`config.mk`:
```
export PLATFORM = ihp-sg13g2
export DESIGN_NAME = jtag_instruction_register
export DESIGN_NICKNAME = d
export VERILOG_FILES = /design/src/rtl/jtag_instruction_register.sv
export SDC_FILE = /design/constraint.sdc
export NUM_CORES = 1
export LEC_CHECK = 0
export BUFFER_PORTS_ARGS = -buffer_cell sg13g2_buf_2
export CAP_MARGIN = 20
export CORE_MARGIN = 24
export CORE_UTILIZATION = 27
export DETAILED_ROUTE_END_ITERATION = 6
export SYNTH_ARGS = -nofsm -noshare
export SYNTH_HDL_FRONTEND = slang
export SYNTH_SLANG_ARGS = --single-unit
```
`constraint.sdc`:
```
create_clock -name ClockIR -period 0.9 [get_ports ClockIR]
set_input_delay 0 -clock ClockIR [delete_from_list [all_inputs] [get_ports ClockIR]]
set_output_delay 0 -clock ClockIR [all_outputs]
set_load 0.03 [all_outputs]
```
`src/rtl/jtag_instruction_register.sv`:
```
// JTAG instruction register: captures the 1149.1 "01" pattern plus device status,
// shifts TDI->TDO, latches the opcode on update and decodes one-hot DR selects.
module jtag_instruction_register #(
  parameter int                  IR_WIDTH  = 4,
  parameter logic [IR_WIDTH-1:0] OP_EXTEST = 'h0,
  parameter logic [IR_WIDTH-1:0] OP_SAMPLE = 'h1,
  parameter logic [IR_WIDTH-1:0] OP_IDCODE = 'h2,
  parameter logic [IR_WIDTH-1:0] OP_BYPASS = '1
) (
  input  logic                ClockIR,
  input  logic                Reset,
  input  logic                TDI,
  input  logic                CaptureIR,
  input  logic                ShiftIR,
  input  logic                UpdateIR,
  input  logic [IR_WIDTH-3:0] Status,
  output logic                TDO,
  output logic [IR_WIDTH-1:0] Instr,
  output logic                SelBypass,
  output logic                SelIdcode,
  output logic                SelBscan,
  output logic                ExtestMode,
  output logic                ShortShift
);

  // The counter must reach IR_WIDTH+1 so that over-long scans stick as "not exact".
  localparam int            CW       = $clog2(IR_WIDTH + 2);
  localparam logic [CW-1:0] CNT_FULL = CW'(IR_WIDTH);
  localparam logic [CW-1:0] CNT_MAX  = CW'(IR_WIDTH + 1);

  logic [IR_WIDTH-1:0] shift;
  logic [CW-1:0]       cnt;

  always_ff @(posedge ClockIR) begin
    if (Reset) begin
      shift      <= {Status, 2'b01};
      Instr      <= OP_IDCODE;
      cnt        <= '0;
      ShortShift <= 1'b0;
    end else if (CaptureIR) begin
      shift <= {Status, 2'b01};
      cnt   <= '0;
    end else if (ShiftIR) begin
      shift <= {TDI, shift[IR_WIDTH-1:1]};
      if (cnt != CNT_MAX) begin
        cnt <= cnt + 1'b1;
      end
    end else if (UpdateIR) begin
      Instr      <= shift;
      ShortShift <= (cnt != CNT_FULL);
    end
  end

  assign TDO = shift[0];

  // BYPASS is the fallback so that exactly one select is always high.
  always_comb begin
    SelBypass  = 1'b0;
    SelIdcode  = 1'b0;
    SelBscan   = 1'b0;
    ExtestMode = 1'b0;
    if (Instr == OP_EXTEST) begin
      SelBscan   = 1'b1;
      ExtestMode = 1'b1;
    end else if (Instr == OP_SAMPLE) begin
      SelBscan = 1'b1;
    end else if (Instr == OP_IDCODE) begin
      SelIdcode = 1'b1;
    end else begin
      SelBypass = 1'b1;
    end
  end

endmodule

```
======== Word-level counts from Yosys, hierarchy flattened ========
Cells that the tools add are included.
storage, ports and cells
  bits in registers ....................... 12
  input port bits ......................... 8
  output and inout bits ................... 10
  logic and storage cells ................. 29
cells by class
  add/sub/neg operators ................... 1
  equal/unequal tests ..................... 4
  multiplexer cells ....................... 12
  bitwise logic cells ..................... 2
  reductions and logical operators ........ 5
operators with widths
  kind                                                                    count
  4-bit 2-to-1 mux                                                        3
  1-bit 2-to-1 mux                                                        9
  3-bit != test (second input constant)                                   2
  4-bit by 1-bit equality test with 1-bit output (second input constant)  1
  4-bit by 2-bit equality test with 1-bit output (second input constant)  1
  4-bit logical NOT                                                       1
  3-bit by 1-bit adder with 3-bit output (second input constant)          1
  3-bit AND reduction                                                     1
  3-bit nonzero test                                                      1
  1-bit NOT                                                               2
  2-bit AND reduction                                                     1
  2-bit OR reduction                                                      1

======== Depth between registers and ports, before layout ========
Gate-level depths: netlist of run 1.
  word-level depth ........................ 4
  depth in mapped cells ................... 4
  depth with buffers taken out ............ 3

======== Least setup slack after synthesis of run 1 ========
Ideal clock, no wire load.
  kind .................................... flip-flop to output port
  start ................................... reg Instr[3]
  end ..................................... out ExtestMode
  data arrival time ....................... 0.896 ns
  required time ........................... 0.900 ns
  path slack .............................. 0.004 ns
  stages on the path, launching flop included .. 3
  buffers on the path ..................... 0
  path through ............................ dfrbpq_1 -> nor3_1 -> and2_1
on the way
  longest elaborated chain between the ends .. 2
RTL lines
  item                    RTL line  text
  from (decl)             18        output logic [IR_WIDTH-1:0] Instr,
  from (signal assigned)  49        Instr <= shift;
  4-bit logical NOT       62        if (Instr == OP_EXTEST) begin
  1-bit 2-to-1 mux        62
  to (decl)               22        output logic ExtestMode,
No other way between the ends.

======== Worst setup path after layout of run 1 ========
  start ................................... in Reset
  end ..................................... reg shift[2]
on the way
  longest elaborated chain between the ends .. 1
RTL lines
  item                                                              RTL line  text
  from (decl)                                                       11        input logic Reset,
  3-bit nonzero test (no line) or 4-bit 2-to-1 mux (tied branches)  -
  to (signal assigned)                                              36        shift <= {Status, 2'b01};
  to (signal assigned)                                              41        shift <= {Status, 2'b01};
  to (signal assigned)                                              44        shift <= {TDI, shift[IR_WIDTH-1:1]};
  to (decl)                                                         31        logic [IR_WIDTH-1:0] shift;
Several ways; a longest one is shown, not always the timed one.
A chain may end at the register's enable or synchronous reset.

==> results of run 1 <==
[layout by cell type, fill, tap and decap left out]
cell type      count
nor2_2             1
tiehi             12
nor2_1             4
nand3b_1           1
inv_2              1
o21ai_1            6
nand3_1            6
dfrbpq_1          12
dlygate4sd3_1      1
nand2_1            2
and2_1             7
nor4_1             2
buf_1              2
a21oi_1            9
nand2b_1           1
buf_2             20
xnor2_1            1
mux2_1             2
inv_1              2
nand2b_2           1
nor3_1             2
nor2b_2            1
[logic make-up after synthesis]
family                 share of synthesized area
XOR/XNOR                                  0.0134
other                                    0.00669
AO/OA/AOI/OAI                              0.125
AND/OR/NAND/NOR                            0.241
multiplexers                              0.0334
flip-flops                                 0.542
buffers and inverters                     0.0385
[power by group through the flow]
stage                     clock network (W)  logic (W)  registers, W
after global placement                    0   0.000118      0.000756
after detailed placement                  0   0.000119      0.000757
final                              0.000173   0.000121      0.000744
after global routing               0.000196   0.000136      0.000745
after floorplan                           0  0.0000672      0.000764
after CTS                          0.000178   0.000122      0.000744
[worst max-delay path, delay by kind of cell]
kind / cells / cell delay (ps)
compound gates: 1 / 50
buf+inv: 3 / 610
simple gates: 2 / 170
[metal layers]
layer / share of wire / wire, um / vias up / global-route usage
Metal1: - / - / 281 / -
Metal2: 0.40 / 810 / 245 / 0.0432
Metal3: 0.60 / 1200 / 4 / 0.0520
Metal4: 0.0020 / 4 / 0 / 0
Metal5: 0 / 0 / - / 0
[sequential cells by signal, summed over array words and instances, names as in the netlist]
signal / count
Instr: 4
cnt: 3
ShortShift: 1
shift: 4
[metrics by stage]
step | instance area [um^2] | setup WS (ps) | total power [W] | instances | util
3_3_place_gp | 1310 | 266 | 0.000874 | 92 | 0.342
2_1_floorplan | 1160 | 3.84 | 0.000832 | 74 | -
5_1_grt | 1350 | 23.8 | 0.00108 | 96 | 0.353
6_report | 1350 | 115 | 0.00104 | 96 | 0.353
4_1_cts | 1350 | 115 | 0.00104 | 96 | 0.353
3_5_place_dp | 1310 | 249 | 0.000876 | 92 | 0.342
[area by class of cell]
cell class              instances  share of cell area
multi-input cells              46               0.331
tie cells                      12              0.0643
inverters                       3              0.0134
clock buffers                   3              0.0201
flip-flops and latches         12               0.434
repair buffers                 20               0.137
[worst max-delay path by stage]
stage	depth (start not counted)	from	endpoint	slack (ps)
2_1_floorplan	2	Instr[3]$_SDFFE_PP0P_	ExtestMode	4
3_3_place_gp	3	cnt[0]$_SDFFE_PP0P_	cnt[1]$_SDFFE_PP0P_	270
3_5_place_dp	3	cnt[0]$_SDFFE_PP0P_	cnt[1]$_SDFFE_PP0P_	250
4_1_cts	6	Reset	shift[2]$_DFFE_PP_	120
5_1_grt	3	Instr[1]$_SDFFE_PP1P_	SelIdcode	20
6_report	6	Reset	shift[2]$_DFFE_PP_	120
[what timing repair did]
item	in CTS	in global routing
endpoints found under the setup margin	0	0
endpoints found under the hold margin	3	0
setup buffers	0	0
hold buffers	1	0
==> results.toml, run 1 <==
[status]
outcome = "finished clean"

[synthesis]
yosys.cell_count.top_type = "dfrbpq_1"
yosys.area.top_type = "dfrbpq_1"
syn_area_per_cell_um2 = 17.2
yosys_warnings = 1
netlist_top_cells_count = "dfrbpq_1 (12), a21oi_1 (9), and2_1 (7)"
synth_ff_type = "dfrbpq_1"
syn_inst = 63
yosysSeqAreaShare = 0.542
synth_seq_cells = 12
yosysUniqueCellTypes = 20
yosysTopAreaCellShare = 0.542
synth_area_um2 = 1090
synthTopCellsByArea = "dfrbpq_1 (54%), a21oi_1 (7.5%), and2_1 (5.9%)"

[clock_network]
cts_buffers = 3
clk-insertion-delay-late_ps = 170
cts_resized = 0
cts_tree = "done"
clockBufferDepth = 2
cts-htree-levels = 1
cts_root_buffer = "buf_2"
clkTransAtPathRegs_ps = 70
cts_sinks = 12

[timing]
whs_ps = 2.44
worst_slew_pin_slew_ps = 142
finalCriticalPeriod_ps = 785
setup-tns-final_ps = 0
slew_violations = 0
rsz0062_at_grt = "false"
maxSlewHeadroom = 0.944
period_share = 0.872
skew_ps = 0.861
setup_viol = 0
fmaxAchievable_mhz = 1270
drv_fanout = 0
timing_hold_violations_final = 0

[power_and_ir_drop]
sw_frac_of_total = 0.185
clkPwrFrac = 0.167
powerDensity_nw_per_um2 = 767
vdd_ir_drop_max_v = 0.00504
p_leak_nw = 157
comb_power_share = 0.117
seqPwrFrac = 0.716
p_switching_w = 0.000192
p_int_w = 0.000846

[critical_path]
arrival_ps = 830
worst_setup_path_start_kind = "primary input"
critical_path_required_ps = 950
cpPeakStageDelay_ps = 360
cp_slowest_cell = "dlygate4sd3_1"
rrSetupSlack_ps = 230
end_kind = "register"
path_max_fanout = 6
r2r_cells = 3
worstSetupPathType = "in2reg"
crit_chain = "dlygate4sd3_1 > buf_2 > nor2_2 > buf_1 > nor2_1 > a21oi_1"
r2r-end = "cnt[1]$_SDFFE_PP0P_"
regToRegStartpoint = "cnt[0]$_SDFFE_PP0P_"

[cells_and_area]
nets = 106
num_antenna_cells = 0
nFillCells = 260
seq_area_um2 = 588
drive_gt1_frac = 0.250
multi_input_comb_area_um2 = 448
area_delta_synth_final_pct = 24.7

[hold_path]
holdPathStages = 3
hold_class = "in2reg"
hold_end = "shift[3]$_DFFE_PP_"
hold_path.startpoint = "Status[1]"

[global_route]
grt_pass1_wl_um = 3210
antenna_found_initial = 0
grt-ovfl-total = 0
grt_pass1_vias = 543
grtUsageTotal = 0.0242
grt_max_degree = 9

[drt]
vias = 530
drcViolationCount = 0
first_iter_violations = 39
vias_per_cell = 5.52
avgRoutedWirePerCell_um = 21.0
routed_wl_um = 2010
final_antenna_net_count = 0
drt-pass1-iter-count = 4

[placement]
io_buffers = 17
dp_hpwl_um = 1640
gp_congestion = 0.550

[floorplanning]
die_area_um2 = 12400
rows = 16
die_h_um = 111
die_width_um = 111
coreArea_um2 = 3830
ios = 18
taps = 0
initial_utilization = 0.283

[flow_run]
drv_cap = 0
Note: power is estimated with default switching activity, not from simulation.
==> inputs of run 2 (changes only) <==
--- a/config.mk
+++ b/config.mk
@@ -7,2 +7,3 @@
 export LEC_CHECK = 0
+export ABC_AREA = 1
 export BUFFER_PORTS_ARGS = -buffer_cell sg13g2_buf_2
==> constraint.sdc (replaced) <==
create_clock -name ClockIR -period 0.8 [get_ports ClockIR]
set_input_delay 0 -clock ClockIR [delete_from_list [all_inputs] [get_ports ClockIR]]
set_output_delay 0 -clock ClockIR [all_outputs]
set_load 0.1 [all_outputs]
==> run 2 against run 1 <==
The flow now finishes with violations (setup timing). Final cell count grew 19%. Clock power grew 20%. Count of clock-buffer cells in the layout grew 1. Utilization grew 2.7 points. Combinational power grew 100%. Synthesized cell count grew 24%.
==> results.toml, run 2 <==
[drt]
metal3_length_um = 1100
drt-pass1-iter-count = 4
routed_wl_um = 2150
vias_per_cell = 4.78
vias = 545
drcViolationCount = 0
avgRoutedWirePerCell_um = 18.9
final_antenna_net_count = 0
first_iter_violations = 35
wl_metal4_um = 0
drt-metal2-wl_um = 1050

[synthesis]
synthTopCellsByArea = "dfrbpq_1 (50%), nand2_1 (13%), a21oi_1 (4.6%)"
yosysUniqueCellTypes = 19
yosys.cell_count.top_type = "nand2_1"
syn_area_per_cell_um2 = 15.2
synth_area_um2 = 1190
yosysTopAreaCellShare = 0.495
synth_ff_type = "dfrbpq_1"
netlist_top_cells_count = "nand2_1 (21), dfrbpq_1 (12), inv_1 (8)"
yosysSeqAreaShare = 0.495
yosys.area.top_type = "dfrbpq_1"
synth_seq_cells = 12
yosys_warnings = 1
syn_inst = 78

[power_and_ir_drop]
p_leak_nw = 162
powerDensity_nw_per_um2 = 851
vdd_ir_drop_max_v = 0.00549

[cells_and_area]
drive_gt1_frac = 0.298
area_delta_synth_final_pct = 28.3
nets = 123
num_antenna_cells = 0
layout_commonest_cell = "nand2_1"
utilization = 0.380
top_regs = "Instr x4, shift x4, cnt x3"
mostFrequentLayoutCells = "nand2_1 (21), buf_2 (17), tiehi (12)"

[placement]
dp_hpwl_um = 1790
gp_congestion = 0.501
io_buffers = 17

[timing]
drv_fanout = 0
period_share = 1.01
finalCriticalPeriod_ps = 805
setup-tns-final_ps = -10.0
setup_viol = 2
fin_ws_ps = -5.15
timing_hold_violations_final = 0
skew_ps = 4.58
fmaxAchievable_mhz = 1240
slew_violations = 0
maxSlewHeadroom = 0.912
rsz0062_at_grt = "true"
worst_slew_pin_slew_ps = 220

[clock_network]
clk-insertion-delay-late_ps = 170
cts-htree-levels = 1
clkTransAtPathRegs_ps = 60
cts_tree = "done"
cts_root_buffer = "buf_2"
cts_sinks = 12
clockBufferDepth = 2
cts_buffers = 3

[floorplanning]
die_area_um2 = 13100
die_h_um = 114
taps = 0
die_width_um = 114
ios = 18
rows = 16
initial_utilization = 0.296
coreArea_um2 = 4010

[critical_path]
critical_path_required_ps = 800
worst_setup_path_start_kind = "register"
arrival_ps = 810
r2r_cells = 5
path_max_fanout = 4
r2r-end = "ShortShift$_SDFFE_PP0P_"
crit_end = "SelBscan"
regToRegStartpoint = "cnt[0]$_SDFFE_PP0P_"
worstSetupStartpoint = "Instr[3]$_SDFFE_PP0P_"
end_kind = "primary output"
worstSetupPathType = "reg2out"
rrSetupSlack_ps = 140

[global_route]
grt_max_degree = 9
grt_pass1_wl_um = 3430
grt_pass1_vias = 591
grtUsageTotal = 0.0244
antenna_found_initial = 0
grt-ovfl-total = 0

[status]
outcome = "complete, but fails checks"
violations = "setup timing"

[flow_run]
drv_cap = 0

[hold_path]
hold_class = "in2reg"
-- run 2: final cells by class --
class                      count  area (um^2)
multi-input combinational     55          499
clock buffer                   4         34.5
fill                         264         2480
timing repair buffer          22          243
inverter                       9         61.7
sequential                    12          597
tie                           12         87.1
-- run 2: repair_timing --
action	CTS	global route
pin swaps	0	2
endpoints found under the hold margin	3	0
resized for setup	5	1
setup buffers	0	3
endpoints found under the setup margin	3	4
hold buffers	1	0
cloned	0	0
-- run 2: worst max-delay path: stages (launching register included) --
cell      delay [ps]
dfrbpq_2         210
buf_1             70
nor3_2           100
buf_2            250
-- run 2: how the worst min path moves through the flow --
stage,from,end,slack (ps),depth (start not counted)
3_3_place_gp,Reset,Instr[0]$_SDFFE_PP0P_,160,2
2_1_floorplan,Reset,Instr[0]$_SDFFE_PP0P_,50,1
6_report,Status[1],shift[3]$_DFFE_PP_,30,3
5_1_grt,Status[1],shift[3]$_DFFE_PP_,40,3
3_5_place_dp,Reset,Instr[0]$_SDFFE_PP0P_,160,2
4_1_cts,Status[1],shift[3]$_DFFE_PP_,30,3
-- run 2: routing by layer --
layer / vias up / part of all wire / global-route usage
Metal5: - / 0 / 0
Metal4: 0 / 0 / 0
Metal3: 0 / 0.51 / 0.0431
Metal2: 223 / 0.49 / 0.0561
Metal1: 322 / - / -
-- run 2: cell families (layout without fill, tap and decap cells) --
group	count (synthesis)	after routing	share of synthesized area
other cells	1	12	0.00612
compound gates	8	8	0.0612
flops	12	12	0.495
simple gates	47	47	0.347
buf+inv	10	35	0.0902
-- run 2: stage by stage --
stage	instance area [um^2]	setup slack, ps	std cells	power, W	hold slack, ps
after floorplan	1290	-495	89	0.00103	52.7
after global placement	1410	151	106	0.00107	158
after detailed placement	1410	141	106	0.00108	162
after CTS	1490	-9.42	111	0.00130	26.1
after global routing	1520	-63.9	114	0.00135	36.5
final	1520	-5.15	114	0.00130	32.8
-- run 2: power breakdown --
group | total [W] | switching (W) | internal (W)
logic | 0.000248 | 0.000170 | 0.0000775
registers | 0.000841 | 0.0000135 | 0.000827
clock network | 0.000207 | 0.000118 | 0.0000889
total | 0.00130 | 0.000302 | 0.000994
==> inputs of run 3 (changes only) <==
Settings changed: CORE_MARGIN 24 to 22, TNS_END_PERCENT set to 30.
==> run 3 against run 2 <==
The flow still finishes with violations (setup timing). Sequential power about the same. Power is 0.95% higher. Critical path depth unchanged. Critical path type unchanged.
==> results.toml, run 3 (same netlist as run 2, synthesis figures left out) <==
[status]
outcome = "complete, but fails checks"
violations = "setup timing"

[timing]
slew_violations = 0
drv_fanout = 0
period_share = 1.02
whs_ps = 17.7
skew_ps = 8.85
timing_hold_violations_final = 0
finalCriticalPeriod_ps = 813
maxSlewHeadroom = 0.913
rsz0062_at_grt = "true"
setup_viol = 1
fmaxAchievable_mhz = 1230
worst_slew_pin_slew_ps = 219
setup-tns-final_ps = -13.4
fin_ws_ps = -13.4

[critical_path]
worstSetupStartpoint = "Instr[2]$_SDFFE_PP0P_"
path_max_fanout = 4
cpPeakStageDelay_ps = 250
regToRegStartpoint = "cnt[0]$_SDFFE_PP0P_"
arrival_ps = 810
cp_slowest_cell = "buf_2"
worst_setup_path_start_kind = "register"
worstSetupPathType = "reg2out"
crit_chain = "buf_1 > nor3_2 > buf_2"
critical_path_required_ps = 800
end_kind = "primary output"

[drt]
avgRoutedWirePerCell_um = 19.0
final_antenna_net_count = 0
first_iter_violations = 48
vias_per_cell = 4.86
routed_wl_um = 2240
drt-pass1-iter-count = 4
drcViolationCount = 0
vias = 573

[clock_network]
clkTransAtPathRegs_ps = 80
clk-insertion-delay-late_ps = 180
cts_tree = "done"
cts-htree-levels = 1
cts_sinks = 12
cts_buffers = 3
cts_root_buffer = "buf_2"
clockBufferDepth = 2

[cells_and_area]
mostFrequentLayoutCells = "nand2_1 (21), buf_2 (17), tiehi (12)"
layout_commonest_cell = "nand2_1"
drive_gt1_frac = 0.280
num_antenna_cells = 0
nets = 127
area_delta_synth_final_pct = 30.6
top_regs = "Instr x4, shift x4, cnt x3"

[placement]
dp_hpwl_um = 1780
io_buffers = 17
dp_slack_ps = 143
gp_congestion = 0.537

[power_and_ir_drop]
vdd_ir_drop_max_v = 0.00254
powerDensity_nw_per_um2 = 844
p_leak_nw = 172

[global_route]
antenna_found_initial = 0
grtUsageTotal = 0.0264
grt_max_degree = 9
grt-ovfl-total = 0
grt_pass1_vias = 555
grt_pass1_wl_um = 3420

[floorplanning]
rows = 17
coreArea_um2 = 4230
taps = 0
ios = 18
initial_utilization = 0.281
die_h_um = 110
die_width_um = 110
die_area_um2 = 12200

[hold_path]
hold_path.startpoint = "Status[0]"
hold_class = "in2reg"

[flow_run]
drv_cap = 0
-- run 3: metal layers --
metal | vias to the layer above | routed length (um) | GRT usage | share of wire
Metal5 | - | 0 | 0 | 0
Metal4 | 0 | 16 | 0 | 0.0071
Metal3 | 6 | 1130 | 0.0501 | 0.51
Metal2 | 242 | 1090 | 0.0560 | 0.49
Metal1 | 325 | - | - | -
-- run 3: final cells by class --
class / instances / area [um^2]
tie cells: 12 / 87.1
clock buffers: 4 / 34.5
fillers: 285 / 2680
flip-flops and latches: 12 / 595
multi-input cells: 55 / 499
inverters: 9 / 61.7
repair buffers: 26 / 272
-- run 3: worst paths after layout --
kind | end | slack, ps | cells past startpoint
setup / recovery | SelBscan | -10 | 3
hold / removal | shift[2]$_DFFE_PP_ | 20 | 3
setup reg to reg | ShortShift$_SDFFE_PP0P_ | 130 | 5
hold reg to reg | shift[1]$_SDFFE_PP0P_ | 310 | 2
-- run 3: critical path: cells and delay by family (launching register included) --
kind / cells / cell delay (ps)
buffers and inverters: 2 / 330
flip-flops: 1 / 210
AND/OR/NAND/NOR: 1 / 120
-- run 3: power by group --
part | internal [W] | total [W] | switching (W)
Clock | 0.0000891 | 0.000218 | 0.000129
Combinational | 0.0000796 | 0.000251 | 0.000172
Sequential | 0.000825 | 0.000838 | 0.0000130
Total | 0.000994 | 0.00131 | 0.000314
-- run 3: what timing repair did --
action,4_1_cts,5_1_grt
endpoints found under the hold margin,3,0
pin swaps,0,2
endpoints found under the setup margin,3,4
hold buffers,1,0
gates resized for setup,5,1
setup buffers,0,7
-- run 3: metrics by stage --
stage / cell area [um^2] / total power (W) / util / std cells
3_5_place_dp: 1400 / 0.00108 / 0.332 / 106
5_1_grt: 1550 / 0.00136 / 0.367 / 118
6_report: 1550 / 0.00131 / 0.367 / 118
4_1_cts: 1490 / 0.00131 / 0.353 / 111
3_3_place_gp: 1400 / 0.00107 / 0.332 / 106
2_1_floorplan: 1290 / 0.00103 / - / 89
